==> config.mk <==
export PLATFORM = asap7
export DESIGN_NAME = fetch_stage
export DESIGN_NICKNAME = d
export VERILOG_FILES = /design/src/rtl/fetch_stage.sv
export SDC_FILE = /design/constraint.sdc
export NUM_CORES = 1
export LEC_CHECK = 0
export ABC_AREA = 1
export BUFFER_PORTS_ARGS = -buffer_cell BUFx2_ASAP7_75t_R
export CAP_MARGIN = 20
export CORE_ASPECT_RATIO = 1.5
export CORE_MARGIN = 1
export CORE_UTILIZATION = 45
export CORNER = BC
export DETAILED_ROUTE_END_ITERATION = 16
export GPL_TIMING_DRIVEN = 0
export PLACE_DENSITY = 0.76
export SYNTH_ARGS = -nofsm -noshare
export SYNTH_HDL_FRONTEND = slang
export SYNTH_SLANG_ARGS = --single-unit
export TNS_END_PERCENT = 50
==> constraint.sdc <==
# times in ps, capacitances in fF
create_clock -name clk -period 230 [get_ports clk]
set_input_delay 34.5 -clock clk [delete_from_list [all_inputs] [get_ports clk]]
set_output_delay 34.5 -clock clk [all_outputs]
set_load 2 [all_outputs]
==> src/rtl/fetch_stage.sv <==
`default_nettype none
// ============================================================================
// Module      : fetch_stage
// Description : Instruction-fetch stage of the five-stage pipelined MIPS core.
//               Owns the program counter, drives the instruction-memory
//               address and registers the fetched word into IF/ID. Handles
//               load-use stalls, jump redirects (resolved in ID) and branch
//               redirects (resolved in EX), and keeps fetch/stall counters.
// Revision    : 1.0 - initial release
// ----------------------------------------------------------------------------
// Parameters
//   ADDR_W        PC / address width in bits
//   RESET_PC      PC after reset (word aligned)
//   CNT_W         performance counter width
// Ports
//   clk           pipeline clock, rising edge
//   reset         asynchronous active-low reset
//   stall         load-use hold from the hazard unit
//   jump          jump resolved in ID, destination jump_target
//   branch_taken  taken branch resolved in EX, destination branch_target
//   imem_addr     byte address to instruction memory (current PC)
//   imem_data     instruction word read combinationally at imem_addr
//   ifid_inst     registered instruction (0 = NOP bubble)
//   ifid_pc_plus4 registered PC+4 of ifid_inst
//   ifid_valid    1 = ifid_inst is a real fetched instruction
//   fetch_count   instructions loaded into IF/ID with valid=1 (wraps)
//   stall_count   cycles held by stall (wraps)
// ============================================================================
module fetch_stage #(
    parameter int                 ADDR_W   = 32,
    parameter logic [ADDR_W-1:0]  RESET_PC = '0,
    parameter int                 CNT_W    = 16
) (
    input  logic              clk,
    input  logic              reset,
    input  logic              stall,
    input  logic              jump,
    input  logic [ADDR_W-1:0] jump_target,
    input  logic              branch_taken,
    input  logic [ADDR_W-1:0] branch_target,
    output logic [ADDR_W-1:0] imem_addr,
    input  logic [31:0]       imem_data,
    output logic [31:0]       ifid_inst,
    output logic [ADDR_W-1:0] ifid_pc_plus4,
    output logic              ifid_valid,
    output logic [CNT_W-1:0]  fetch_count,
    output logic [CNT_W-1:0]  stall_count
);

    // Word-alignment mask applied to redirect targets.
    localparam logic [ADDR_W-1:0] c_ALIGN_MASK = ~ADDR_W'(3);

    logic [ADDR_W-1:0] r_pc;
    logic [31:0]       r_ifid_inst;
    logic [ADDR_W-1:0] r_ifid_pc_plus4;
    logic              r_ifid_valid;
    logic [CNT_W-1:0]  r_fetch_count;
    logic [CNT_W-1:0]  r_stall_count;

    logic [ADDR_W-1:0] w_pc_plus4;
    logic [ADDR_W-1:0] w_branch_pc;
    logic [ADDR_W-1:0] w_jump_pc;

    // Modulo 2^ADDR_W: the top word wraps to address 0.
    assign w_pc_plus4  = r_pc + ADDR_W'(4);
    assign w_branch_pc = branch_target & c_ALIGN_MASK;
    assign w_jump_pc   = jump_target   & c_ALIGN_MASK;

    // Priority: branch (older instruction, in EX) beats jump (in ID), and
    // any redirect beats a stall since the stalled slot is squashed anyway.
    always_ff @(posedge clk or negedge reset) begin
        if (!reset) begin
            r_pc            <= RESET_PC;
            r_ifid_inst     <= '0;
            r_ifid_pc_plus4 <= '0;
            r_ifid_valid    <= 1'b0;
            r_fetch_count   <= '0;
            r_stall_count   <= '0;
        end else if (branch_taken) begin
            // Flush: insert a NOP bubble, pc_plus4 deliberately held.
            r_pc         <= w_branch_pc;
            r_ifid_inst  <= '0;
            r_ifid_valid <= 1'b0;
        end else if (jump) begin
            r_pc         <= w_jump_pc;
            r_ifid_inst  <= '0;
            r_ifid_valid <= 1'b0;
        end else if (stall) begin
            r_stall_count <= r_stall_count + CNT_W'(1);
        end else begin
            r_pc            <= w_pc_plus4;
            r_ifid_inst     <= imem_data;
            r_ifid_pc_plus4 <= w_pc_plus4;
            r_ifid_valid    <= 1'b1;
            r_fetch_count   <= r_fetch_count + CNT_W'(1);
        end
    end

    // Memory address comes straight from the PC register, no extra stage.
    assign imem_addr     = r_pc;
    assign ifid_inst     = r_ifid_inst;
    assign ifid_pc_plus4 = r_ifid_pc_plus4;
    assign ifid_valid    = r_ifid_valid;
    assign fetch_count   = r_fetch_count;
    assign stall_count   = r_stall_count;

endmodule
`default_nettype wire
Yosys cells after proc, flatten, opt, wreduce, memory -nomap -nowiden
Cells that the tools add are included.
{"block": "word_totals", "ff_bits": 129, "output_inout_bits": 129, "word_cells": 24}
{"block": "op_classes", "n_addsub": 3, "n_eq_ne": 1, "n_mux": 9, "n_bitwise": 3, "reduce_logical": 2}
{"operator": "2-to-1 mux 32 bit", "count": 6}
{"operator": "adder 16 x 1 -> 16 bit, second input constant", "count": 2}
{"operator": "adder 32 x 3 -> 32 bit, second input constant", "count": 1}
{"operator": "AND reduction 3 bit", "count": 2}
{"operator": "2-to-1 mux 1 bit", "count": 3}
{"operator": "inequality test 3 x 1 -> 1 bit, second input constant", "count": 1}
{"operator": "NOT 1 bit", "count": 3}

Depth between registers and ports, before layout
Gate-level depths: netlist (run 1).
{"block": "logic_depth", "depth_word": 4, "mapped_depth": 10}

Least setup slack after synthesis (run 1)
OpenSTA, ideal clock, no wires.
{"block": "synth_timing", "path_kind": "register to register", "start": "register r_pc[2] (netlist: imem_addr[2])", "end": "register r_pc[17] (netlist: imem_addr[17])", "arrival_ps": 191.3, "required_time_ps": 215.3, "path_slack_ps": 24.1, "stages_incl_launch_ff": 8, "period_less_slack_ps": 205.9, "cell_sequence": "DFFASRHQNx1 NOR2x1 NAND2x1 NOR2x1 AND2x2 XOR2x2 AOI21x1 OA21x2"}
{"block": "synth_between", "elab_chain_len": 4}
{"item": "start, declared", "line": "53", "text": "logic [ADDR_W-1:0] r_pc;"}
{"item": "start signal, assigned", "line": "81", "text": "r_pc <= w_branch_pc;"}
{"item": "start signal, assigned", "line": "85", "text": "r_pc <= w_jump_pc;"}
{"item": "start signal, assigned", "line": "91", "text": "r_pc <= w_pc_plus4;"}
{"item": "adder 32 x 3 -> 32 bit", "line": "65", "text": "assign w_pc_plus4 = r_pc + ADDR_W'(4);"}
{"item": "2-to-1 mux 32 bit", "line": "88", "text": "end else if (stall) begin"}
{"item": "2-to-1 mux 32 bit", "line": "84", "text": "end else if (jump) begin"}
{"item": "2-to-1 mux 32 bit", "line": "79", "text": "end else if (branch_taken) begin"}
Every way passes these cells. The select of a mux whose other input is x is not followed.
A chain may end at the register's enable or synchronous reset.

Final worst setup path (run 1)
{"block": "layout_timing", "start": "register r_pc[5] (netlist: imem_addr[5])", "end": "register r_pc[20] (netlist: imem_addr[20])"}
Same word-level chain as after synthesis.

==> results by group, run 1 <==
Placement
  • Placer Congestion: roughly 0.6
  • Cells after DPL: 1269
  • Post-DP HPWL: 2220 µm
  • Post-place setup slack: -8.86 ps
  • PortBufs: ~220
  • Area after DPL: between 100 and 150 µm²

Route
  • Routed M2 length: 863 µm
  • DRT antenna net count: 0
  • Vias per cell: 6.18
  • Per-cell routed wire length: 1.99 µm
  • WL M3: 1550 µm
  • First DRT Iteration DRCs: 224
  • 1st-pass router iterations: 4
  • Via count: 8895
  • WL final: 2870 µm
  • Number of remaining DRC errors: 0
  • M4 WL post-DR: 315 µm

Clock tree
  • Post-CTS Repair Setup Buffers: 0
  • Worst skew pair latency: 62 ps
  • CTS tree: built
  • H-tree levels: 4
  • CTS buffer count: 17
  • Root Buffer: BUFx4
  • Clock buffer depth: 2
  • CTS Sinks: 125
  • Clock transition at path regs: 11 ps

STA
  • Final hold vios: 0
  • Fmax: around 4400 MHz
  • Final min period: 226 ps
  • Setup Viol. Count Final: 0
  • Headroom to the max-slew limit: 0.654
  • Period utilisation layout: 0.981
  • Clk_skew: 3.33 ps
  • RSZ-0062 raised after global routing: false
  • Slew of the pin with the lowest slew margin: 111 ps
  • PnR worst setup slack: 4.48 ps
  • Final Max Tran Viols: 0

Power and ir drop
  • Power consumption: 2.73 mW
  • LEAKAGE: 73.3 nW
  • Clock power share: 0.323
  • Switching share of total power: 0.350
  • Switching power total: 0.955 mW
  • Pwr per Cell Area: 18300 nW/µm²
  • Sequential power share: 0.335
  • P_int: 1.78 mW
  • Power share of the combinational group: 0.342
  • Worst IR drop on VDD: 5.71 mV

Synthesis
  • #FFs+latches synth: 125
  • Synth Flop Type: DFFASRHQNx1
  • Avg Inst Size Synth: 0.137 µm²
  • Synth async-reset ratio: 1.00
  • Synthesized cell area: 107 µm²
  • Unique cell type count in the Yosys netlist: 27
  • Sequential fraction of the synthesis area: 0.441
  • Synth Instances: 783
  • Synth warn: 1

Status
  • Outcome: finished clean

Finish
  • Ratio of cells with drive above 1 in the final layout: 0.426
  • Filler instances: 1265
  • Final nets: 1390
  • Commonest non-fill, non-tap cell in the layout: BUFx2
  • Fin cells: 1439
  • Post-route cell area: 149 µm²
  • Commonest non-fill, non-tap cells in the layout: BUFx2 (397), INVx1 (142), DFFASRHQNx1 (125), TIEHIx1 (125), NOR2x1 (90)
  • Diodes inserted: 0
  • Area Growth Syn to Fin: 38.5%
  • Core Util, Final: 0.635

Critical path
  • Capturing element type of the critical path: flip-flop
  • Crit-path slowest cell: DFFASRHQNx1
  • CP startpoint kind: flip-flop
  • Cells along the critical path: NOR2x1, NAND2x1, NOR2x1, NAND2x1, INVx1, AOI21x1, NOR2x1, OAI21x1, AOI21x1, BUFx2
  • Crit path kind: flip-flop to flip-flop
  • Critical Path RT: 287 ps
  • CP dominant cell by count: NOR2x1
  • Worst path max stage delay: 53 ps
  • Worst EP arrival: 283 ps
  • Critical path fanouts, max: 5

Floorplan
  • Die Y: between 20 and 25 µm
  • Placement Rows: between 60 and 70
  • Top Ports: 230
  • Core area: between 200 and 250 µm²
  • Die span in x: ~15 µm
  • Die ar.: 306 µm²
  • Initial core utilization: 0.459

GRT
  • Total grt overflow: 0
  • Vias in the first global route: 8770
  • First-pass GRT wire length: between 4000 and 5000 µm
  • Largest net degree at the start of global routing: 57
  • Total track usage: 0.117

Run
  • Max-Cap Viols: 0

Min path
  • HP Class: primary input to flip-flop
[worst paths after layout]
kind	cells past startpoint	endpoint	slack, ps	startpoint
min in group asynchronous	4	imem_addr[19]	7	reset
setup / recovery	10	imem_addr[20]	4	imem_addr[5]
setup reg to reg	10	imem_addr[20]	4	imem_addr[5]
hold / removal	4	imem_addr[31]	3	jump_target[31]
hold reg to reg	1	stall_count[6]	44	stall_count[6]
max in group asynchronous	4	stall_count[11]	176	reset
[synth_stat cells, types with 5 or more instances]
cell | count | area, µm²
AND2x2 | 33 | 2.89
AND3x1 | 24 | 2.10
AO21x1 | 49 | 4.29
AO22x1 | 33 | 4.33
AOI21x1 | 55 | 6.42
BUFx2 | 37 | 2.70
DFFASRHQNx1 | 125 | 47.4
INVx1 | 142 | 6.21
NAND2x1 | 53 | 4.64
NAND3x1 | 6 | 0.962
NOR2x1 | 92 | 8.05
NOR3x1 | 5 | 0.802
OA21x2 | 35 | 3.57
OAI21x1 | 30 | 3.50
XOR2x2 | 41 | 6.58
[flip-flops by register name (all words and copies together) (netlist names)]
| name | count |
|---|---|
| ifid_inst | 32 |
| ifid_pc_plus4 | 30 |
| imem_addr | 30 |
| fetch_count | 16 |
| stall_count | 16 |
| ifid_valid | 1 |
[per-layer routing]
metal / global-route usage / up-vias / part of all wire
M7: 0 / - / 0
M6: 0 / 0 / 0
M5: 0.0406 / 0 / 0.048
M2: 0.218 / 4799 / 0.30
M1: - / 3350 / -
M4: 0.0419 / 150 / 0.11
M3: 0.266 / 596 / 0.54
[per-stage QoR]
stage / hold WS, ps / setup TNS, ps
after global routing: 0.537 / 0
after CTS: 0.139 / 0
final: 2.85 / 0
after global placement: 42.6 / -18.7
after floorplan: 17.6 / 0
after detailed placement: 43.5 / -20.5
[layout make-up]
cell class | count | area (µm²) | area share
Multi-Input combinational cell | 475 | 51.0 | 0.343
Sequential cell | 125 | 47.4 | 0.318
Timing Repair Buffer | 360 | 26.8 | 0.180
Inverter | 142 | 6.21 | 0.0417
Tie cell | 129 | 5.64 | 0.0379
Clock buffer | 23 | 4.23 | 0.0284
Tap cell | 138 | 4.02 | 0.0270
Buffer | 39 | 2.96 | 0.0199
Clock inverter | 8 | 0.700 | 0.00470
[cell families (layout without fill, tap and decap cells)]
logic type / count (synthesis) / count (layout) / share of synthesized area
compound gates: 212 / 212 / 0.219
xor+xnor: 42 / 42 / 0.0628
buf+inv: 181 / 572 / 0.0853
flops: 125 / 125 / 0.441
other cells: 2 / 129 / 0.000814
simple gates: 221 / 221 / 0.191
[power groups by stage]
stage,Sequential [mW],Clock [mW],Combinational (mW)
floorplan,0.912,0,0.612
global placement,0.928,0,0.862
detailed placement,0.926,0,0.874
CTS,0.914,0.889,0.935
global route,0.923,0.922,0.977
finish,0.914,0.883,0.935
[worst max-delay path, delay by kind of cell (launching register included)]
family / cells / cell delay, ps
DFF: 1 / 53
AOI/OAI and AO/OA: 3 / 31
buffers and inverters: 2 / 26
and+or+nand+nor: 5 / 107
[what timing repair did]
| action | 4_1_cts | 5_1_grt |
|---|---|---|
| resized for setup | 2 | 1 |
| endpoints found under the setup margin | 6 | 8 |
| hold buffers | 135 | 4 |
| hold endpoints to repair | 86 | 4 |
No activity file was read; power rests on OpenSTA's default activity.
==> run 2: changes to the inputs <==
--- a/config.mk
+++ b/config.mk
@@ -12,6 +12,7 @@
 export CORE_MARGIN = 1
 export CORE_UTILIZATION = 45
 export CORNER = BC
+export CTS_BUF_LIST = BUFx2_ASAP7_75t_R BUFx4_ASAP7_75t_R BUFx8_ASAP7_75t_R
 export DETAILED_ROUTE_END_ITERATION = 16
 export GPL_TIMING_DRIVEN = 0
 export PLACE_DENSITY = 0.76
==> results by group, run 2 (synthesis results as in run 1) <==
Critical path
  • Crit-path slowest cell: DFFASRHQNx1
  • Worst reg2reg path depth: 8 (-2)
  • Crit path kind: flip-flop to flip-flop
  • Worst path top cell family by delay: simple AND/OR/NAND/NOR gates
  • Worst EP arrival: 266 ps (-17 ps)
  • Capturing element type of the critical path: flip-flop
  • Critical R2R Capture: imem_addr[22]
  • RR Startpoint: imem_addr[5]
  • CP bufs+invs: 0 (-2)
  • Cells along the critical path: NOR2x1, NAND2x1, NOR2x1, NAND2x1, NOR2x1, XOR2x2, OAI21x1, AOI21x1
  • CP dominant cell by count: NOR2x1
  • Critical Path RT: 273 ps (-14 ps)
  • Crit path launch: imem_addr[5]
  • CP startpoint kind: flip-flop
  • Worst path max stage delay: 53 ps (about the same)
  • Critical path fanouts, max: 5 (unchanged)
  • R2R Setup Slk: 7 ps (+3 ps)

Clock tree
  • Worst skew pair latency: 59 ps (-4 ps)
  • CTS Sinks: 125 (unchanged)
  • CTS tree: built
  • Clock buffer depth: 2 (unchanged)
  • Root Buffer: BUFx4
  • H-tree levels: 4 (unchanged)
  • CTS buffer count: 17 (unchanged)
  • Post-CTS Repair Setup Buffers: 0 (unchanged)
  • Clock transition at path regs: 12 ps (about the same)

Finish
  • Diodes inserted: 0 (unchanged)
  • Area occupied by multi-input gates: 51.0 µm² (unchanged)
  • Ratio of cells with drive above 1 in the final layout: 0.411 (-0.0149)
  • Max reg flops: 32 (unchanged)
  • Area occupied by registers: 47.4 µm² (unchanged)
  • Filler instances: 1288 (+1.8%)
  • Final nets: 1357 (-2.4%)
  • Core Util, Final: 0.622 (-0.0137)
  • Commonest non-fill, non-tap cell in the layout: BUFx2
  • Area Growth Syn to Fin: 35.5%
  • Commonest non-fill, non-tap cells in the layout: BUFx2 (364), INVx1 (142), DFFASRHQNx1 (125), TIEHIx1 (125), NOR2x1 (90)

Run
  • Max-Cap Viols: 0 (unchanged)

Placement
  • Post-DP HPWL: 2220 µm (unchanged)
  • Placer Congestion: 0.593 (unchanged)
  • PortBufs: 219 (unchanged)

Floorplan
  • Die Y: 20.9 µm (unchanged)
  • Core area: 234 µm² (unchanged)
  • Die ar.: 306 µm² (unchanged)
  • Initial core utilization: 0.459 (unchanged)
  • Die span in x: 14.6 µm (unchanged)
  • Top Ports: 230 (unchanged)
  • Placement Rows: 69 (unchanged)

GRT
  • Total grt overflow: 0 (unchanged)
  • Largest net degree at the start of global routing: 57 (unchanged)
  • Vias in the first global route: 8600 (-1.9%)
  • Total track usage: 0.116 (-0.00102)
  • First-pass GRT wire length: 4390 µm (-1.2%)

Min path
  • Hold Path End: imem_addr[5]
  • HP Class: primary input to flip-flop
  • Min-delay src: jump_target[5]
  • Min-Delay Path Depth: 4 (unchanged)

Route
  • First DRT Iteration DRCs: 229 (+2.2%)
  • Number of remaining DRC errors: 0 (unchanged)
  • WL M3: 1530 µm (-1.4%)
  • 1st-pass router iterations: 4 (unchanged)
  • WL final: 2850 µm (-0.73%)
  • Via count: 8704 (-2.1%)
  • Routed M2 length: 851 µm (-1.4%)
  • M4 WL post-DR: 315 µm (unchanged)
  • DRT antenna net count: 0 (unchanged)
  • Per-cell routed wire length: 2.03 µm (+1.6%)
  • Vias per cell: 6.19 (+0.15%)

Power and ir drop
  • LEAKAGE: 70.8 nW (-3.4%)
  • Worst IR drop on VDD: 5.27 mV (-7.6%)
  • Pwr per Cell Area: 17500 nW/µm² (-4.3%)

STA
  • RSZ-0062 raised after global routing: false
  • Final Max Tran Viols: 0 (unchanged)
  • Final min period: 223 ps (-2.59 ps)
  • Setup Viol. Count Final: 0 (unchanged)
  • Setup TNS: 0 ps (unchanged)
  • Final hold vios: 0 (unchanged)
  • Headroom to the max-slew limit: 0.657 (+0.00309)
  • Slew of the pin with the lowest slew margin: 110 ps (-0.988 ps)
  • Fmax: 4490 MHz (+1.2%)
  • Clk_skew: 4.04 ps (+0.713 ps)
  • Period utilisation layout: 0.969 (-0.0113)

Status
  • Outcome: finished clean
[run 2: changes by cell type in the layout (fill, tap and decap cells not counted)]
cell    change
BUFx2      -33
BUFx10     -16
BUFx8      +16
BUFx12      -2
INVx2       +2
[run 2: per-stage QoR]
step,instances,power [mW],instance area (µm²),hold WS (ps),setup WS [ps]
after floorplan,910,1.52,113,17.6,24.1
after global routing,1406,2.65,146,-0.0798,0.485
after detailed placement,1269,1.80,134,43.5,-8.86
after global placement,1267,1.79,133,42.6,-8.22
after CTS,1398,2.56,145,0.290,2.15
final,1406,2.56,146,3.63,7.07
[run 2: worst max-delay path by stage]
stage	endpoint	slack, ps	cells past startpoint
CTS	imem_addr[28]	2	8
global route	imem_addr[21]	0.5	9
detailed placement	imem_addr[27]	-9	8
global placement	imem_addr[27]	-8	8
finish	imem_addr[22]	7	8
floorplan	imem_addr[17]	24	7
[run 2: worst reg2reg max path, stage by stage (launching register included)]
cell	delay [ps]
DFFASRHQNx1	53
NOR2x1	22
NAND2x1	19
NOR2x1	27
NAND2x1	25
NOR2x1	16
XOR2x2	29
OAI21x1	8
AOI21x1	9
[run 2: what timing repair did]
action	CTS	global route
hold endpoints to repair	80	8
hold buffers	98	8
gates resized for setup	2	1
endpoints found under the setup margin	6	7
[run 2: final cells by class]
class                           count  area share
Buffer                             39      0.0203
Clock buffer                       21      0.0226
Clock inverter                     10     0.00560
Inverter                          142      0.0426
Multi-Input combinational cell    475       0.350
Sequential cell                   125       0.325
Tap cell                          138      0.0276
Tie cell                          129      0.0387
Timing Repair Buffer              327       0.167
[run 2: metal layers]
metal | up-vias | GRT usage | part of all wire
M1 | 3284 | - | -
M2 | 4680 | 0.215 | 0.30
M3 | 590 | 0.263 | 0.54
M4 | 150 | 0.0422 | 0.11
M5 | 0 | 0.0421 | 0.053
M6 | 0 | 0 | 0
M7 | - | 0 | 0
[run 2: power by group]
group | switching [mW] | internal, mW | leakage (nW)
clock network | 0.340 | 0.386 | 3.38
registers | 0.114 | 0.799 | 14.0
logic | 0.480 | 0.438 | 53.4
==> run 3: changes to the inputs <==
--- a/config.mk
+++ b/config.mk
@@ -9,13 +9,13 @@
 export BUFFER_PORTS_ARGS = -buffer_cell BUFx2_ASAP7_75t_R
 export CAP_MARGIN = 20
 export CORE_ASPECT_RATIO = 1.5
-export CORE_MARGIN = 1
+export CORE_MARGIN = 1.5
 export CORE_UTILIZATION = 45
 export CORNER = BC
 export CTS_BUF_LIST = BUFx2_ASAP7_75t_R BUFx4_ASAP7_75t_R BUFx8_ASAP7_75t_R
 export DETAILED_ROUTE_END_ITERATION = 16
 export GPL_TIMING_DRIVEN = 0
-export PLACE_DENSITY = 0.76
+export PLACE_DENSITY = 0.71
 export SYNTH_ARGS = -nofsm -noshare
 export SYNTH_HDL_FRONTEND = slang
 export SYNTH_SLANG_ARGS = --single-unit
==> results by group, run 3 (synthesis results as in run 1) <==
Route
  • WL final: 2990 µm (+5.0%)
  • DRT antenna net count: 0 (unchanged)
  • Via count: 8775 (+0.82%)
  • Per-cell routed wire length: 2.12 µm (+4.6%)
  • Number of remaining DRC errors: 0 (unchanged)
  • Vias per cell: 6.22 (+0.46%)
  • 1st-pass router iterations: 4 (unchanged)
  • First DRT Iteration DRCs: 105 (-54%)

Clock tree
  • CTS tree: built
  • Post-CTS Repair Setup Buffers: 0 (unchanged)
  • Clock transition at path regs: 13 ps (about the same)
  • CTS buffer count: 17 (unchanged)
  • H-tree levels: 4 (unchanged)
  • CTS Sinks: 125 (unchanged)
  • Worst skew pair latency: 60 ps (about the same)
  • Root Buffer: BUFx4
  • Clock buffer depth: 2 (unchanged)

GRT
  • Largest net degree at the start of global routing: 58 (+1.8%)
  • M4 usage: 0.0409 (-0.00127)
  • Total track usage: 0.106 (-0.00980)
  • M3 usage: 0.237 (-0.0253)
  • GR peak layer: M3
  • Vias in the first global route: 8428 (-2.0%)
  • Total grt overflow: 0 (unchanged)
  • M2 Track Usage GR: 0.202 (-0.0126)
  • First-pass GRT wire length: 4550 µm (+3.5%)

Critical path
  • Crit path launch: imem_addr[11]
  • Crit path kind: flip-flop to flip-flop
  • CP endpoint: imem_addr[19]
  • Crit-path slowest cell: DFFASRHQNx1
  • CP dominant cell by count: NOR2x1
  • Worst reg2reg path depth: 8 (unchanged)
  • Critical Path RT: 273 ps (about the same)
  • Cells along the critical path: NOR2x1, NAND2x1, NOR2x1, NAND2x1, NOR2x1, XOR2x2, OAI21x1, AOI21x1
  • Critical R2R Capture: imem_addr[19]
  • CP startpoint kind: flip-flop
  • RR Startpoint: imem_addr[11]
  • Critical path fanouts, max: 5 (unchanged)
  • Worst path max stage delay: 61 ps (+7 ps)
  • R2R Setup Slk: 6 ps (about the same)
  • Worst EP arrival: 267 ps (about the same)
  • Capturing element type of the critical path: flip-flop

Finish
  • Area Growth Syn to Fin: 35.9%
  • Diodes inserted: 0 (unchanged)
  • Commonest non-fill, non-tap cells in the layout: BUFx2 (366), INVx1 (142), DFFASRHQNx1 (125), TIEHIx1 (125), NOR2x1 (89)
  • Max reg flops: 32 (unchanged)
  • Post-route cell area: 146 µm² (+0.26%)
  • Final nets: 1361 (+0.29%)
  • Commonest non-fill, non-tap cell in the layout: BUFx2
  • Fin cells: 1411 (+0.36%)
  • Ratio of cells with drive above 1 in the final layout: 0.414 (+0.00310)

Floorplan
  • Die Y: 21.9 µm (+4.8%)
  • Placement Rows: 69 (unchanged)
  • Die span in x: 15.6 µm (+6.8%)
  • Top Ports: 230 (unchanged)
  • Core area: 234 µm² (unchanged)
  • Die ar.: 343 µm² (+12%)
  • Initial core utilization: 0.459 (unchanged)

Power and ir drop
  • Pwr per Cell Area: 17600 nW/µm² (about the same)
  • Worst IR drop on VDD: 5.64 mV (+6.9%)
  • Switching power total: 0.961 mW (+2.9%)
  • Clock power share: 0.284 (about the same)
  • Power consumption: 2.57 mW (+0.35%)
  • LEAKAGE: 71.0 nW (+0.30%)
  • Switching share of total power: 0.374 (+0.00919)
  • P_int: 1.60 mW (-1.1%)
  • Power share of the combinational group: 0.360 (about the same)
  • Sequential power share: 0.356 (about the same)

STA
  • Slew of the pin with the lowest slew margin: 96.4 ps (-13.3 ps)
  • Setup Viol. Count Final: 0 (unchanged)
  • Final min period: 224 ps (+0.802 ps)
  • Fmax: 4470 MHz (-0.36%)
  • RSZ-0062 raised after global routing: false
  • Period utilisation layout: 0.973 (+0.00349)
  • Clk_skew: 4.00 ps (-0.0437 ps)
  • Headroom to the max-slew limit: 0.699 (+0.0414)
  • Final Max Tran Viols: 0 (unchanged)
  • Worst hold slack: 2.70 ps (-0.938 ps)
  • Final hold vios: 0 (unchanged)

Placement
  • Placer Congestion: 0.587 (-1.1%)
  • Post-DP HPWL: 2350 µm (+5.8%)
  • Area after DPL: 134 µm² (unchanged)
  • Cells after DPL: 1269 (unchanged)
  • PortBufs: 219 (unchanged)

Min path
  • HP Class: primary input to flip-flop

Run
  • Max-Cap Viols: 0 (unchanged)

Status
  • Outcome: finished clean
-- run 3: cell types whose count changed in the layout (fill, tap and decap cells not counted) --
cell / previous run / this run
NOR2x1: 90 / 89
INVx3: 3 / 4
INVx4: 2 / 4
NOR2x2: 6 / 7
INVx5: 3 / 4
BUFx8: 17 / 16
BUFx2: 364 / 366
-- run 3: worst min-delay path by stage --
stage               slack [ps]             from                end  cells past startpoint
floorplan                   18            reset     fetch_count[0]                      0
global placement            44   stall_count[6]     stall_count[6]                      1
detailed placement          43            reset  ifid_pc_plus4[22]                      1
CTS                        0.4  jump_target[28]      imem_addr[28]                      4
global route               0.2  jump_target[20]      imem_addr[20]                      4
finish                       3   jump_target[5]       imem_addr[5]                      4
-- run 3: area by class of cell --
cell class                 count  area, µm²
clock inverter                14       1.17
buffer                        39       2.96
fill                        1339       88.3
tap                          138       4.02
clock buffer                  18       2.97
multi-input combinational    475       51.1
inverter                     142       6.21
timing repair buffer         331       24.6
tie                          129       5.64
sequential                   125       47.4
-- run 3: what timing repair did --
| action | CTS | global route |
|---|---|---|
| endpoints found under the hold margin | 74 | 8 |
| pin swaps | 0 | 1 |
| setup endpoints to repair | 6 | 9 |
| hold buffers | 101 | 9 |
| resized for setup | 2 | 2 |
-- run 3: critical path, delay by kind of cell, from the launching register on --
family	cells	cell delay, ps
and+or+nand+nor	5	97
AOI/OAI and AO/OA	2	18
DFF	1	61
xor gates and xnor gates	1	28
-- run 3: power groups by stage --
stage	clock network, mW	logic [mW]	registers [mW]
6_report	0.730	0.923	0.913
5_1_grt	0.760	0.970	0.921
4_1_cts	0.733	0.923	0.913
3_5_place_dp	0	0.876	0.927
3_3_place_gp	0	0.868	0.928
2_1_floorplan	0	0.612	0.912
-- run 3: routing by layer --
metal	up-vias	wire (µm)	part of all wire
M5	6	139	0.046
M6	6	0	0
M1	3293	-	-
M2	4771	955	0.32
M7	-	0	0
M3	565	1580	0.53
M4	134	311	0.10
-- run 3: stage by stage --
stage	setup WS (ps)	util	TNS, ps
global placement	-8.86	0.568	-21.4
floorplan	24.1	-	0
CTS	3.21	0.620	0
finish	6.27	0.623	0
global route	3.11	0.623	0
detailed placement	-9.55	0.570	-21.0
